$ cat config.mk
export PLATFORM = ihp-sg13g2
export DESIGN_NAME = serie_paralelo_rx
export DESIGN_NICKNAME = d
export VERILOG_FILES = /design/src/rtl/serie_paralelo_rx_pkg.sv /design/src/rtl/serie_paralelo_rx_sp_shift8.sv /design/src/rtl/serie_paralelo_rx.sv
export SDC_FILE = /design/constraint.sdc
export NUM_CORES = 1
export LEC_CHECK = 0
export BUFFER_PORTS_ARGS = -buffer_cell sg13g2_buf_2
export CAP_MARGIN = 20
export CORE_AREA = 20 20 83 86
export DETAILED_ROUTE_END_ITERATION = 6
export DIE_AREA = 0 0 103 106
export GPL_TIMING_DRIVEN = 1
export PLACE_DENSITY = 0.84
export SLEW_MARGIN = 25
export SYNTH_ARGS = -nofsm -noshare
export SYNTH_HDL_FRONTEND = slang
export SYNTH_SLANG_ARGS = --single-unit
$ cat constraint.sdc
create_clock -name clk_32f -period 1.2 [get_ports clk_32f]
set_input_delay 0 -clock clk_32f [delete_from_list [all_inputs] [get_ports clk_32f]]
set_output_delay 0 -clock clk_32f [all_outputs]
set_load 0.1 [all_outputs]
$ cat src/rtl/serie_paralelo_rx_pkg.sv
// -----------------------------------------------------------------------------
// serie_paralelo_rx_pkg
// Shared definitions for the serial-to-parallel receiver:
//   - default COMMA symbol (idle / alignment marker, never valid payload)
//   - default number of aligned commas required before the link is declared up
//   - receiver state encoding (2'd3 is unreachable and decodes as HUNT)
// -----------------------------------------------------------------------------
package serie_paralelo_rx_pkg;

  localparam logic [7:0] COMMA_DEFAULT       = 8'hBC;
  localparam int         COMMA_COUNT_DEFAULT = 4;

  typedef enum logic [1:0] {
    ST_HUNT   = 2'd0,  // sliding search for COMMA on every bit
    ST_ALIGN  = 2'd1,  // boundary found, counting consecutive aligned commas
    ST_ACTIVE = 2'd2   // link up, payload bytes presented with valid strobe
  } state_e;

endpackage : serie_paralelo_rx_pkg

$ cat src/rtl/serie_paralelo_rx_sp_shift8.sv
// -----------------------------------------------------------------------------
// serie_paralelo_rx_sp_shift8
// 8-bit serial-in shift register, MSB first: every clock the register moves
// one place towards the MSB and the new bit enters at bit 0.
// Ports:
//   clk_i     in   1  bit clock
//   rst_n_i   in   1  asynchronous clear, active-low
//   data_i    in   1  serial bit
//   shreg_o   out  8  current register contents
// -----------------------------------------------------------------------------
module serie_paralelo_rx_sp_shift8 (
  input  logic       clk_i,
  input  logic       rst_n_i,
  input  logic       data_i,
  output logic [7:0] shreg_o
);

  logic [7:0] shreg_q;
  logic [7:0] shreg_d;

  assign shreg_d = {shreg_q[6:0], data_i};

  // NOTE: state is updated with non-blocking assignments so every register
  // samples the pre-edge values of its neighbours, as real flops do.
  always_ff @(posedge clk_i or negedge rst_n_i) begin
    if (!rst_n_i) begin
      shreg_q <= '0;
    end else begin
      shreg_q <= shreg_d;
    end
  end

  assign shreg_o = shreg_q;

endmodule : serie_paralelo_rx_sp_shift8

$ cat src/rtl/serie_paralelo_rx.sv
// -----------------------------------------------------------------------------
// serie_paralelo_rx
// Receiver side of the parallel-to-serial link. Rebuilds bytes from a serial
// MSB-first stream (one bit per clk_32f). The upstream stage sends COMMA while
// idle; the block slides over the stream looking for COMMA, then requires
// COMMA_COUNT consecutive boundary-aligned commas before declaring the link
// active. Once active, every non-COMMA byte is presented with valid_out.
// Ports:
//   clk_32f    in   1  bit clock, all logic on posedge
//   reset      in   1  asynchronous reset, active-low
//   data_in    in   1  serial data, MSB first
//   data_out   out  8  last completed byte (updated on each aligned boundary)
//   valid_out  out  1  data_out is a payload byte (ACTIVE and byte != COMMA)
//   byte_tick  out  1  one-cycle pulse on each aligned byte boundary
//   active     out  1  link aligned; held until reset
// Outputs are registered: they change on the edge that samples a byte's last
// bit, one cycle after that bit was presented, with no gaps between bytes.
// -----------------------------------------------------------------------------
module serie_paralelo_rx
  import serie_paralelo_rx_pkg::*;
#(
  parameter logic [7:0] COMMA       = COMMA_DEFAULT,
  parameter int         COMMA_COUNT = COMMA_COUNT_DEFAULT
) (
  input  logic       clk_32f,
  input  logic       reset,
  input  logic       data_in,
  output logic [7:0] data_out,
  output logic       valid_out,
  output logic       byte_tick,
  output logic       active
);

  localparam int CW = $clog2(COMMA_COUNT + 1);

  // ---------------------------------------------------------------------------
  // Shift register and byte window
  // ---------------------------------------------------------------------------
  logic [7:0] shreg;
  logic [7:0] window;
  logic       unused_shreg_msb;

  serie_paralelo_rx_sp_shift8 u_shift8 (
    .clk_i   (clk_32f),
    .rst_n_i (reset),
    .data_i  (data_in),
    .shreg_o (shreg)
  );

  // The window already includes the bit being sampled on this edge, so a
  // byte is recognised on the same edge that shifts its last bit in.
  assign window           = {shreg[6:0], data_in};
  assign unused_shreg_msb = shreg[7];

  // ---------------------------------------------------------------------------
  // Registers
  // ---------------------------------------------------------------------------
  state_e        state_q,     state_d;
  logic [2:0]    bit_cnt_q,   bit_cnt_d;
  logic [CW-1:0] comma_cnt_q, comma_cnt_d;
  logic [7:0]    data_out_q,  data_out_d;
  logic          valid_q,     valid_d;
  logic          tick_q,      tick_d;
  logic          active_q,    active_d;

  // ---------------------------------------------------------------------------
  // Shared decode
  // ---------------------------------------------------------------------------
  logic          is_comma;
  logic          boundary;
  logic [CW-1:0] comma_inc;
  logic          comma_done;

  assign is_comma   = (window == COMMA);
  // bit_cnt only runs once a boundary has been established.
  assign boundary   = ((state_q == ST_ALIGN) || (state_q == ST_ACTIVE)) &&
                      (bit_cnt_q == 3'd7);
  assign comma_inc  = comma_cnt_q + CW'(1);
  assign comma_done = (comma_inc == CW'(COMMA_COUNT));

  // ---------------------------------------------------------------------------
  // Process 1: state and output registers
  // ---------------------------------------------------------------------------
  always_ff @(posedge clk_32f or negedge reset) begin
    if (!reset) begin
      state_q     <= ST_HUNT;
      bit_cnt_q   <= '0;
      comma_cnt_q <= '0;
      data_out_q  <= '0;
      valid_q     <= 1'b0;
      tick_q      <= 1'b0;
      active_q    <= 1'b0;
    end else begin
      state_q     <= state_d;
      bit_cnt_q   <= bit_cnt_d;
      comma_cnt_q <= comma_cnt_d;
      data_out_q  <= data_out_d;
      valid_q     <= valid_d;
      tick_q      <= tick_d;
      active_q    <= active_d;
    end
  end

  // ---------------------------------------------------------------------------
  // Process 2: next state, bit counter, comma counter
  // ---------------------------------------------------------------------------
  always_comb begin
    // NOTE: every signal gets a default before the case so no path leaves it
    // unassigned, which would otherwise infer a latch.
    state_d     = state_q;
    bit_cnt_d   = bit_cnt_q + 3'd1;   // wraps 7 -> 0, bytes are back-to-back
    comma_cnt_d = comma_cnt_q;

    case (state_q)
      ST_ALIGN: begin
        if (boundary) begin
          if (is_comma) begin
            comma_cnt_d = comma_inc;
            if (comma_done) begin
              state_d = ST_ACTIVE;
            end
          end else begin
            // A non-comma while aligning means the boundary was a false lock.
            state_d     = ST_HUNT;
            comma_cnt_d = '0;
          end
        end
      end

      ST_ACTIVE: begin
        // No re-alignment once active; only reset leaves this state.
        state_d = ST_ACTIVE;
      end

      default: begin
        // ST_HUNT, and the unused encoding 2'd3 which behaves as HUNT.
        state_d     = ST_HUNT;
        bit_cnt_d   = '0;
        comma_cnt_d = '0;
        if (is_comma) begin
          // The comma just completed marks the boundary; it counts as the first.
          state_d     = ST_ALIGN;
          comma_cnt_d = CW'(1);
        end
      end
    endcase
  end

  // ---------------------------------------------------------------------------
  // Process 3: output register next values
  // ---------------------------------------------------------------------------
  always_comb begin
    data_out_d = data_out_q;
    valid_d    = valid_q;
    tick_d     = 1'b0;
    active_d   = active_q;

    case (state_q)
      ST_ALIGN: begin
        valid_d = 1'b0;
        if (boundary) begin
          data_out_d = window;
          tick_d     = 1'b1;
          if (is_comma && comma_done) begin
            active_d = 1'b1;
          end
        end
      end

      ST_ACTIVE: begin
        active_d = 1'b1;
        if (boundary) begin
          data_out_d = window;
          tick_d     = 1'b1;
          // A payload byte equal to COMMA is illegal upstream and reads as idle.
          valid_d    = !is_comma;
        end
      end

      default: begin
        // The HUNT detection edge is not a reported boundary.
        valid_d  = 1'b0;
        active_d = 1'b0;
      end
    endcase
  end

  assign data_out  = data_out_q;
  assign valid_out = valid_q;
  assign byte_tick = tick_q;
  assign active    = active_q;

endmodule : serie_paralelo_rx

# ---- After elaboration in Yosys (flattened, before gate mapping)
# Index checks and enable logic that the tools add are counted.
dict set report word_totals {
  ff_bits 26
  wordCells 46
}
dict set report classes {
  add_sub_neg 2
  n_eq_ne 9
  mux 17
  n_bitwise 1
  n_reduce_logical 9
}
# cell count
set ops {}
lappend ops {{$mux 3} 3}
lappend ops {{$eq 8x8->1 const B} 1}
lappend ops {{$mux 1} 8}
lappend ops {{$reduce_and 2->1} 4}
lappend ops {{$add 3x1->3 const B} 2}
lappend ops {{$eq 3x3->1 const B} 2}
lappend ops {{$mux 2} 3}
lappend ops {{$pmux 3 s2} 1}
lappend ops {{$ne 2x2->1 const B} 2}
lappend ops {{$pmux 2 s2} 1}
lappend ops {{$ne 3x3->1 const B} 1}
lappend ops {{$eq 2x1->1 const B} 1}
lappend ops {{$eq 2x2->1 const B} 1}
lappend ops {{$logic_and 1x1->1} 2}
lappend ops {{$ne 2x1->1 const B} 1}
lappend ops {{$pmux 1 s2} 1}
lappend ops {{$reduce_or 2->1} 1}
lappend ops {{$logic_not 1->1} 1}
lappend ops {{$logic_or 1x1->1} 1}
lappend ops {{$not 1->1} 1}

# ---- Longest topological paths before layout
# Gate-level depths: netlist (run 1).
dict set report depth {
  word_depth 6
  mapped_depth 5
}

# ---- By module
# A second synthesis (run 1) with hierarchy kept.
dict set report hier_totals {
  hier_cells 84
  area_unflattened_um2 1937.7
}
# module instances cells_each area_per_inst_um2
set modules_own_cells {}
lappend modules_own_cells {serie_paralelo_rx 1 76 1545.8}
lappend modules_own_cells {serie_paralelo_rx_sp_shift8 1 8 391.9}

# ---- Worst setup path before layout (run 1)
# OpenSTA, ideal clock, no wires.
dict set report synth_timing {
  kind {reg2reg}
  start {register state_q[0]}
  end {register data_out_q[6], in the netlist data_out[6]}
  setup_ps 127
  t_arrival_ps 881
  slack_ps 192
  stages_incl_launch_ff 6
  path_buffers 1
  path_cell_list {dfrbpq_1 nor2b_1 nor2_2 nor2_2 buf_8 mux2_2}
}
dict set report synth_between {
  elab_chain_len 4
}
# element line_no
set synth_rtl {}
lappend synth_rtl {{start, declared} serie_paralelo_rx.sv:58} ;# state_e state_q, state_d;
lappend synth_rtl {{start signal, assigned} serie_paralelo_rx.sv:94} ;# state_q <= state_d;
lappend synth_rtl {{$eq 2x1->1 or $eq 2x2->1 (tied branches)} {serie_paralelo_rx.sv:76, serie_paralelo_rx.sv:158}}
lappend synth_rtl {{$logic_or 1x1->1} serie_paralelo_rx.sv:76} ;# assign boundary = ((state_q == ST_ALIGN) || (state_q == ST_ACTIVE)) &&
lappend synth_rtl {{$logic_and 1x1->1} serie_paralelo_rx.sv:76}
lappend synth_rtl {{$reduce_and 2->1 (no line) *} --}
lappend synth_rtl {{end signal, assigned} serie_paralelo_rx.sv:97} ;# data_out_q <= data_out_d;
lappend synth_rtl {{end, declared} serie_paralelo_rx.sv:61} ;# logic [7:0] data_out_q, data_out_d;
# Every way passes the cells marked *; elsewhere a longest branch is shown, timed or not.
# A chain may end at the register's enable or synchronous reset.

# ---- Worst setup path after layout (run 1)
dict set report layout_timing {
  start {register state_q[0]}
  end {register data_out_q[3], in the netlist data_out[3]}
}
# Same word-level chain as after synthesis.

==> insert_results.sql, run 1 <==
INSERT INTO impl_metrics (metric_group, metric, value, unit) VALUES
('run_status', 'status', 'complete, no violations', ''),
('cts', 'tritoncts_num_sinks', '26', ''),
('grt', 'grt_pass1_vias', '712', ''),
('timing', 'setup_slack', '0.124', 'ns'),
('critical_path', 'worstSetupStartpoint', 'state_q[0]', ''),
('min_path', 'hp-class', 'in2async', ''),
('cts', 'clk_root_buffer_cell', 'buf_2', ''),
('timing', 'final.period_utilization', '0.897', ''),
('floorplanning', 'tapCellCount', '0', ''),
('timing', 'relative_slew_slack', '0.887', ''),
('detailed_routing', 'drc', '0', ''),
('floorplanning', 'die_h', '106', 'µm'),
('cts', 'cts-hold-fix-buffers', '1', ''),
('detailed_routing', 'totalWireLength', '2.55', 'mm'),
('layout', 'finish.net_count', '117', ''),
('layout', 'layout_commonest_cell', 'dfrbpq_1', ''),
('timing', 'drv_fanout', '0', ''),
('floorplanning', 'row_count', '16', ''),
('critical_path', 'worst_reg2reg_path_endpoint', 'data_out[3]', ''),
('cts', 'cts_buffer_count', '5', ''),
('grt', 'aggregate_global_route_resource_usage', '0.0354', ''),
('cts', 'postCtsSetupRepairBufs', '0', ''),
('yosys', 'synth_top_area_frac', '0.664', ''),
('floorplanning', 'io_pins', '14', ''),
('yosys', 'synth_area', '1920', 'µm²'),
('critical_path', 'cp_data_required_time', '1.29', 'ns'),
('critical_path', 'startpoint_type', 'register', ''),
('timing', 'hold_slack', '0.0315', 'ns'),
('layout', 'relative_area_change_from_synthesis_to_final_layout', '12.2', '%'),
('critical_path', 'cp.arrival', '1.16', 'ns'),
('detailed_routing', 'drtAntennaViolNets', '0', ''),
('pwr', 'leakagePower', '112', 'nW'),
('placement', 'preCtsSetupSlack', '0.129', 'ns'),
('critical_path', 'crit_path_max_fanout', '7', ''),
('yosys', 'netlist-cell-type-count', '24', ''),
('cts', 'worst_setup_hold_path_clk_slew', '0.07', 'ns'),
('yosys', 'synthesis.instances', '85', ''),
('placement', 'placement.io_buffers', '13', ''),
('detailed_routing', 'routed-via-count', '687', ''),
('critical_path', 'rrSetupSlack', '0.12', 'ns'),
('yosys', 'ys_top_cells_by_area', 'dfrbpq_1 66%, mux2_1 6.6%, nand3_1 3.3%', ''),
('placement', 'dp.final_hpwl', '1.97', 'mm'),
('detailed_routing', 'dr.first_iter.drc_count', '20', ''),
('yosys', 'post-synth-top-area-cell', 'dfrbpq_1', ''),
('cts', 'post_cts_resize_count', '0', ''),
('timing', 'finalHoldViolCount', '0', ''),
('detailed_routing', 'detail_route.first_pass.iterations', '2', ''),
('yosys', 'seq_area_frac_synth', '0.664', ''),
('layout', 'num_antenna_cells', '0', ''),
('grt', 'grt_max_degree', '9', ''),
('timing', 'grt_setup_unrepaired', 'false', ''),
('critical_path', 'origin_of_the_critical_flop_to_flop_path', 'state_q[0]', ''),
('pwr', 'vdd_drop_max', '2820', 'µV'),
('grt', 'grt_antenna_before_repair', '0', ''),
('detailed_routing', 'post_drt_wl_per_cell', '22.3', 'µm'),
('timing', 'tightest_slew', '0.284', 'ns'),
('floorplanning', 'fp.dieArea', '10900', 'µm²'),
('cts', 'clkLatencyLatePin', '0.20', 'ns'),
('pwr', 'pwr_density_cell', '699', 'nW/µm²'),
('floorplanning', 'floorplan.die.width', '103', 'µm'),
('critical_path', 'crit_type', 'reg2reg', ''),
('timing', 'report.final.slew_viol_count', '0', ''),
('placement', 'gpl.final_weighted_congestion', '0.480', ''),
('layout', 'final_core_utilization', '0.570', ''),
('grt', 'global_route_wire_length_before_repair', '4.18', 'mm'),
('cts', 'cts_max_level', '2', ''),
('cts', 'cts_tree', 'done', ''),
('detailed_routing', 'avgViaCountPerCell', '6.03', ''),
('yosys', 'synthesis.nets', '88', ''),
('critical_path', 'worst_setup_end_kind', 'register', ''),
('cts', 'cts.path.max_buffers', '2', ''),
('grt', 'grt_remaining_overflow', '0', ''),
('layout', 'mostFrequentLayoutCells', '26 x dfrbpq_1, 19 x buf_2, 8 x buf_1', ''),
('yosys', 'synth_seq_cells', '26', ''),
('timing', 'skew', '0.00586', 'ns'),
('floorplanning', 'standard_cell_core_area', '3770', 'µm²'),
('yosys', 'syn-mean-instance-area', '22.6', 'µm²'),
('critical_path', 'worst_r2r_path_depth', '5', ''),
('timing', 'max_clock_freq', '929', 'MHz'),
('floorplanning', 'initial_utilization', '0.508', ''),
('timing', 'min_clock_period_post_route', '1.08', 'ns'),
('flow_run', 'maxCapViolCount', '0', ''),
('timing', 'final.setup.tns', '0', 'ns'),
('timing', 'setup_viol', '0', ''),
('yosys', 'yosysWarnings', '1', ''),
('layout', 'layout-drive-gt1-share', '0.211', '');
==> layout make-up <==
class / instances / area [µm²]
Timing Repair Buffer: 23 / 201
Multi-Input combinational cell: 56 / 610
Sequential cell: 26 / 1270
Fill cell: 200 / 1620
Inverter: 2 / 10.9
Clock inverter: 2 / 10.9
Clock buffer: 5 / 45.4
==> critical path, stage by stage (launching register included) <==
cell and delay, ns:
dfrbpq_1 0.26, nor2b_1 0.16, nor2_2 0.09, nor2_2 0.14, buf_2 0.15, mux2_1 0.16
==> report_power, final <==
part	internal, W	switching [W]
Sequential	0.00118	0.0000165
Clock	0.0000888	0.000166
Combinational	0.0000192	0.0000309
Total	0.00129	0.000214
==> flip-flops by register name, indices dropped and copies added, names as in the netlist <==
signal	count
data_out	8
u_shift8.shreg_o	7
bit_cnt_q	3
comma_cnt_q	3
state_q	2
active	1
byte_tick	1
valid_out	1
==> routing by layer <==
metal	global-route usage	wire (µm)	vias to the layer above
Metal3	0.0579	1170	13
Metal5	0	0	-
Metal4	0	32	0
Metal1	-	-	373
Metal2	0.0883	1340	301
==> worst max path at each step <==
stage / to / cells past startpoint
final: data_out[3] / 5
after global placement: data_out[4] / 5
after floorplan: data_out[6] / 5
after global routing: data_out[3] / 5
after detailed placement: data_out[3] / 5
after CTS: data_out[3] / 5
==> Yosys cell counts <==
master and n:
nor2b_2 1, buf_8 1, a22oi_1 4, nor2_1 7
a21oi_1 3, or3_1 1, nand3_1 7, nand4_1 1
o21ai_1 3, nor4_2 1, or2_1 1, dfrbpq_1 26
nor2b_1 1, and3_1 2, nand2_1 7, nor2_2 2
inv_1 2, nand2b_1 3, xnor2_1 1, mux2_2 1
mux2_1 7, nor4_1 1, xor2_1 1, and2_1 1
==> cells by family (layout without fill, tap and decap cells) <==
group / Yosys count / count (layout) / synth area share
and+or+nand+nor: 36 / 36 / 0.175
DFF: 26 / 26 / 0.664
AOI/OAI and AO/OA: 10 / 10 / 0.0510
muxes: 8 / 8 / 0.0766
buffers and inverters: 3 / 32 / 0.0180
xor gates and xnor gates: 2 / 2 / 0.0151
==> metrics by stage <==
step | total power (W) | cells | instance area (µm²)
after floorplan | 0.00125 | 85 | 1920
after global placement | 0.00127 | 106 | 2080
after detailed placement | 0.00127 | 106 | 2080
after CTS | 0.00151 | 114 | 2150
after global routing | 0.00154 | 114 | 2150
final | 0.00151 | 114 | 2150
Power figures use the tool's default switching activity.
==> run 2, diff against run 1 <==
- CTS_BUF_LIST: default -> sg13g2_buf_8
==> insert_results.sql, run 2 (synthesis results as in run 1) <==
INSERT INTO impl_metrics (metric_group, metric, value, unit) VALUES
('critical_path', 'origin_of_the_critical_flop_to_flop_path', 'state_q[0]', ''),
('detailed_routing', 'routed-via-count', '689', ''),
('timing', 'final.setup.tns', '0', 'ns'),
('cts', 'cts_max_level', '2', ''),
('grt', 'global_route_wire_length_before_repair', '4.21', 'mm'),
('grt', 'grt_pass1_vias', '716', ''),
('min_path', 'hp-class', 'in2async', ''),
('layout', 'finish.net_count', '117', ''),
('placement', 'dp.final_hpwl', '1.97', 'mm'),
('grt', 'grt_remaining_overflow', '0', ''),
('floorplanning', 'floorplan.die.width', '103', 'µm'),
('cts', 'cts.path.max_buffers', '2', ''),
('layout', 'layout-drive-gt1-share', '0.211', ''),
('floorplanning', 'tapCellCount', '0', ''),
('detailed_routing', 'avgViaCountPerCell', '6.04', ''),
('critical_path', 'critical_path.max_stage_delay', '0.36', 'ns'),
('timing', 'min_clock_period_post_route', '1.10', 'ns'),
('floorplanning', 'row_count', '16', ''),
('critical_path', 'worst_setup_end_kind', 'register', ''),
('floorplanning', 'fp.dieArea', '10900', 'µm²'),
('timing', 'grt_setup_unrepaired', 'false', ''),
('layout', 'relative_area_change_from_synthesis_to_final_layout', '16.0', '%'),
('detailed_routing', 'totalWireLength', '2.54', 'mm'),
('cts', 'postCtsSetupRepairBufs', '0', ''),
('cts', 'cts_buffer_count', '5', ''),
('critical_path', 'worst-path-buf-inv', '3', ''),
('flow_run', 'maxCapViolCount', '0', ''),
('placement', 'placement.io_buffers', '13', ''),
('critical_path', 'startpoint_type', 'primary input', ''),
('timing', 'relative_slew_slack', '0.891', ''),
('pwr', 'vdd_drop_max', '5570', 'µV'),
('floorplanning', 'die_h', '106', 'µm'),
('critical_path', 'crit_type', 'in2reg', ''),
('cts', 'worst_setup_hold_path_clk_slew', '0.03', 'ns'),
('timing', 'report.final.slew_viol_count', '0', ''),
('layout', 'largest_register_ff_count', '8', ''),
('critical_path', 'worstPathCellList', 'dlygate4sd3_1, buf_2, or2_1, nor4_2, buf_1, nand2_1, a22oi_1', ''),
('floorplanning', 'io_pins', '14', ''),
('detailed_routing', 'drtAntennaViolNets', '0', ''),
('layout', 'layout_commonest_cell', 'dfrbpq_1', ''),
('grt', 'aggregate_global_route_resource_usage', '0.0359', ''),
('grt', 'grt_max_degree', '9', ''),
('timing', 'drv_fanout', '0', ''),
('cts', 'clk_root_buffer_cell', 'buf_8', ''),
('pwr', 'pwr_density_cell', '796', 'nW/µm²'),
('layout', 'final_core_utilization', '0.589', ''),
('timing', 'final.period_utilization', '0.917', ''),
('layout', 'num_antenna_cells', '0', ''),
('critical_path', 'cp.arrival', '1.11', 'ns'),
('cts', 'tritoncts_num_sinks', '26', ''),
('detailed_routing', 'post_drt_wl_per_cell', '22.3', 'µm'),
('timing', 'setup_viol', '0', ''),
('critical_path', 'worst_r2r_path_depth', '5', ''),
('critical_path', 'rrSetupSlack', '0.14', 'ns'),
('floorplanning', 'initial_utilization', '0.508', ''),
('floorplanning', 'standard_cell_core_area', '3770', 'µm²'),
('critical_path', 'cp_data_required_time', '1.21', 'ns'),
('detailed_routing', 'dr.first_iter.drc_count', '19', ''),
('grt', 'grt_antenna_before_repair', '0', ''),
('detailed_routing', 'detail_route.first_pass.iterations', '4', ''),
('critical_path', 'cpMaxStageDelayCell', 'dlygate4sd3_1', ''),
('placement', 'gpl.final_weighted_congestion', '0.480', ''),
('critical_path', 'crit_path_max_fanout', '6', ''),
('timing', 'tightest_slew', '0.274', 'ns'),
('timing', 'finalHoldViolCount', '0', ''),
('run_status', 'status', 'complete, no violations', ''),
('timing', 'skew', '0.00184', 'ns'),
('layout', 'mostFrequentLayoutCells', '26 x dfrbpq_1, 14 x buf_2, 8 x buf_1', ''),
('detailed_routing', 'drc', '0', ''),
('pwr', 'leakagePower', '110', 'nW'),
('timing', 'max_clock_freq', '909', 'MHz'),
('cts', 'cts_tree', 'done', ''),
('critical_path', 'cp_top_family', 'buffers and inverters', ''),
('critical_path', 'worst_reg2reg_path_endpoint', 'data_out[3]', ''),
('cts', 'clkLatencyLatePin', '0.14', 'ns');
run 2: cell count changes in the layout (fill, tap and decap cells not counted):
| cell | previous run | this run |
|---|---|---|
| buf_8 | 0 | 5 |
| buf_2 | 19 | 14 |
run 2: what timing repair did:
action	4_1_cts	5_1_grt
hold endpoints to repair	1	0
resized for setup	0	0
hold buffers	1	0
run 2: worst max-delay path by stage:
stage	from	to	slack (ns)	depth (start not counted)
global route	state_q[0]	data_out[3]	0.02	5
floorplan	state_q[0]	data_out[6]	0.19	5
CTS	data_in	comma_cnt_q[0]	0.09	7
detailed placement	state_q[0]	data_out[3]	0.13	5
finish	data_in	comma_cnt_q[0]	0.10	7
global placement	state_q[0]	data_out[4]	0.17	5
run 2: per-layer routing:
metal	vias up	routed length, µm	GRT usage
Metal2	306	1300	0.0901
Metal1	373	-	-
Metal3	10	1200	0.0583
Metal4	0	45	0
Metal5	-	0	0
run 2: layout make-up:
type                       count  area [µm²]
timing repair buffer          23         201
inverter                       2        10.9
clock inverter                 2        10.9
multi-input combinational     56         610
sequential                    26        1270
fill                         195        1550
clock buffer                   5         118
run 2: where the power goes:
part / internal, W / switching (W) / total [W]
clock: 0.000312 / 0.000195 / 0.000508
combinational: 0.0000192 / 0.0000311 / 0.0000503
sequential: 0.00120 / 0.0000163 / 0.00121
run 2: worst reg2reg max path, stage by stage (launching register included):
cell and delay, ns:
dfrbpq_1 0.24, nor2b_1 0.16, nor2_2 0.09, nor2_2 0.14, buf_2 0.15, mux2_1 0.16
run 2: through the flow:
step / hold slack, ns / setup WS [ns] / instance area [µm²] / std cells / power [W]
floorplan: 0.0322 / 0.192 / 1920 / 85 / 0.00125
global placement: 0.108 / 0.166 / 2080 / 106 / 0.00127
detailed placement: 0.106 / 0.129 / 2080 / 106 / 0.00127
CTS: 0.0964 / 0.0899 / 2220 / 114 / 0.00178
global route: 0.0992 / 0.0191 / 2220 / 114 / 0.00182
finish: 0.0959 / 0.100 / 2220 / 114 / 0.00177
==> run 3, diff against run 2 <==
--- a/config.mk
+++ b/config.mk
@@ -6,5 +6,4 @@
 export NUM_CORES = 1
 export LEC_CHECK = 0
-export BUFFER_PORTS_ARGS = -buffer_cell sg13g2_buf_2
 export CAP_MARGIN = 20
 export CORE_AREA = 20 20 83 86
@@ -12,6 +11,7 @@
 export DETAILED_ROUTE_END_ITERATION = 6
 export DIE_AREA = 0 0 103 106
+export DONT_BUFFER_PORTS = 1
 export GPL_TIMING_DRIVEN = 1
-export PLACE_DENSITY = 0.84
+export PLACE_DENSITY = 0.68
 export SLEW_MARGIN = 25
 export SYNTH_ARGS = -nofsm -noshare
==> constraint.sdc (replaced) <==
create_clock -name clk_32f -period 1.2 [get_ports clk_32f]
set_input_delay 0.12 -clock clk_32f [delete_from_list [all_inputs] [get_ports clk_32f]]
set_output_delay 0.12 -clock clk_32f [all_outputs]
set_load 0.1 [all_outputs]
==> insert_results.sql, run 3 (synthesis results as in run 1) <==
INSERT INTO impl_metrics (metric_group, metric, value, unit) VALUES
('grt', 'grt_max_degree', '27', ''),
('cts', 'post_cts_resize_count', '0', ''),
('layout', 'layout.cell_area.non_filler', '2160', 'µm²'),
('cts', 'cts_buffer_count', '5', ''),
('cts', 'worst_setup_hold_path_clk_slew', '0.03', 'ns'),
('grt', 'grt_antenna_before_repair', '0', ''),
('cts', 'cts_tree', 'done', ''),
('detailed_routing', 'dr.first_iter.drc_count', '25', ''),
('critical_path', 'startpoint_type', 'register', ''),
('layout', 'layout-drive-gt1-share', '0.104', ''),
('layout', 'finish.net_count', '109', ''),
('critical_path', 'crit_path_max_fanout', '8', ''),
('critical_path', 'crit_path_frequent_cell', 'nor2_2', ''),
('critical_path', 'cpMaxStageDelayCell', 'dfrbpq_1', ''),
('pwr', 'pwr_density_cell', '814', 'nW/µm²'),
('placement', 'placedInstanceArea', '2010', 'µm²'),
('timing', 'setup_slack', '0.118', 'ns'),
('critical_path', 'cp.arrival', '1.10', 'ns'),
('floorplanning', 'floorplan.die.width', '103', 'µm'),
('critical_path', 'worst_setup_end_kind', 'register', ''),
('cts', 'clkLatencyLatePin', '0.14', 'ns'),
('timing', 'tightest_slew', '0.429', 'ns'),
('detailed_routing', 'routed-via-count', '653', ''),
('timing', 'finalHoldViolCount', '0', ''),
('cts', 'cts_max_level', '2', ''),
('grt', 'global_route_wire_length_before_repair', '4.27', 'mm'),
('pwr', 'combinationalPowerShare', '0.020', ''),
('timing', 'report.final.slew_viol_count', '0', ''),
('cts', 'clk_root_buffer_cell', 'buf_8', ''),
('pwr', 'leakagePower', '111', 'nW'),
('grt', 'grt_pass1_vias', '726', ''),
('floorplanning', 'standard_cell_core_area', '3770', 'µm²'),
('critical_path', 'worstPathCellList', 'nor2b_2, nor2_2, nor2_2, buf_8, mux2_2', ''),
('placement', 'gpl.final_weighted_congestion', '0.478', ''),
('detailed_routing', 'drtAntennaViolNets', '0', ''),
('cts', 'cts.path.max_buffers', '2', ''),
('pwr', 'switching_power', '0.000230', 'W'),
('pwr', 'switching_share', '0.131', ''),
('pwr', 'share_clk_of_total_power', '0.288', ''),
('floorplanning', 'tapCellCount', '0', ''),
('placement', 'placement.io_buffers', '0', ''),
('grt', 'grt_remaining_overflow', '0', ''),
('pwr', 'power.share.sequential', '0.692', ''),
('detailed_routing', 'totalWireLength', '2.57', 'mm'),
('grt', 'aggregate_global_route_resource_usage', '0.0363', ''),
('timing', 'skew', '0.00175', 'ns'),
('floorplanning', 'die_h', '106', 'µm'),
('floorplanning', 'row_count', '16', ''),
('critical_path', 'crit_type', 'reg2reg', ''),
('layout', 'layout_commonest_cell', 'dfrbpq_1', ''),
('timing', 'setup_viol', '0', ''),
('min_path', 'hp-class', 'in2async', ''),
('cts', 'tritoncts_num_sinks', '26', ''),
('critical_path', 'worst_r2r_path_depth', '5', ''),
('critical_path', 'cp_data_required_time', '1.22', 'ns'),
('floorplanning', 'initial_utilization', '0.508', ''),
('timing', 'final.setup.tns', '0', 'ns'),
('pwr', 'vdd_drop_max', '3880', 'µV'),
('timing', 'grt_setup_unrepaired', 'false', ''),
('critical_path', 'critical_path.max_stage_delay', '0.24', 'ns'),
('pwr', 'internal_power', '0.00153', 'W'),
('flow_run', 'maxCapViolCount', '0', ''),
('layout', 'num_antenna_cells', '0', ''),
('detailed_routing', 'avgViaCountPerCell', '6.16', ''),
('layout', 'largest_register_ff_count', '8', ''),
('layout', 'mostFrequentLayoutCells', '26 x dfrbpq_1, 13 x buf_1', ''),
('detailed_routing', 'detail_route.first_pass.iterations', '2', ''),
('detailed_routing', 'post_drt_wl_per_cell', '24.2', 'µm'),
('detailed_routing', 'drc', '0', ''),
('floorplanning', 'io_pins', '14', ''),
('timing', 'drv_fanout', '0', ''),
('placement', 'dp.final_hpwl', '1.88', 'mm'),
('pwr', 'p_total', '0.00176', 'W'),
('timing', 'min_clock_period_post_route', '1.08', 'ns'),
('timing', 'max_clock_freq', '924', 'MHz'),
('run_status', 'status', 'complete, no violations', ''),
('placement', 'preCtsSetupSlack', '0.115', 'ns'),
('layout', 'relative_area_change_from_synthesis_to_final_layout', '12.5', '%'),
('floorplanning', 'fp.dieArea', '10900', 'µm²'),
('timing', 'relative_slew_slack', '0.829', ''),
('timing', 'final.period_utilization', '0.902', '');
## run 3: path summary, 6_finish.rpt
path                                      from                   to  slack [ns]
setup / recovery                    state_q[1]          data_out[6]        0.12
hold / removal                           reset          data_out[0]        0.08
setup reg to reg                    state_q[1]          data_out[6]        0.12
hold reg to reg            u_shift8.shreg_o[0]  u_shift8.shreg_o[1]        0.22
max in group asynchronous                reset          data_out[3]        1.10
min in group clk_32f                   data_in          data_out[0]        0.12
## run 3: stage by stage
stage	instances	utilization	hold slack, ns
finish	106	0.572	0.0764
global route	106	0.572	0.0709
CTS	105	0.567	0.00242
detailed placement	98	0.533	0.153
global placement	98	0.533	0.153
floorplan	85	-	0.152
## run 3: worst max-delay path: cells and delay by family (launching register included)
kind | cells | cell delay, ns
buffers and inverters | 1 | 0.12
DFF | 1 | 0.24
muxes | 1 | 0.17
and+or+nand+nor | 3 | 0.43
## run 3: timing repair
action                                 CTS  global route
hold buffers                             0             1
setup buffers                            0             0
endpoints found under the hold margin    0             1
## run 3: routing by layer
metal / up-vias / GRT usage / wire length [µm]
Metal1: 360 / - / -
Metal2: 287 / 0.0874 / 1340
Metal3: 6 / 0.0616 / 1210
Metal4: 0 / 0 / 15
Metal5: - / 0 / 0
## run 3: layout make-up
class                      instances  area (µm²)
sequential                        26        1270
clock buffer                       5         118
multi-input combinational         56         610
fill                             208        1620
timing repair buffer              15         134
clock inverter                     2        10.9
inverter                           2        10.9
## run 3: power groups by stage
stage	Clock (W)	Sequential [W]	Combinational, W
global placement	0	0.00122	0.0000323
finish	0.000506	0.00121	0.0000346
detailed placement	0	0.00122	0.0000327
floorplan	0	0.00122	0.0000258
CTS	0.000515	0.00121	0.0000328
global route	0.000550	0.00122	0.0000399
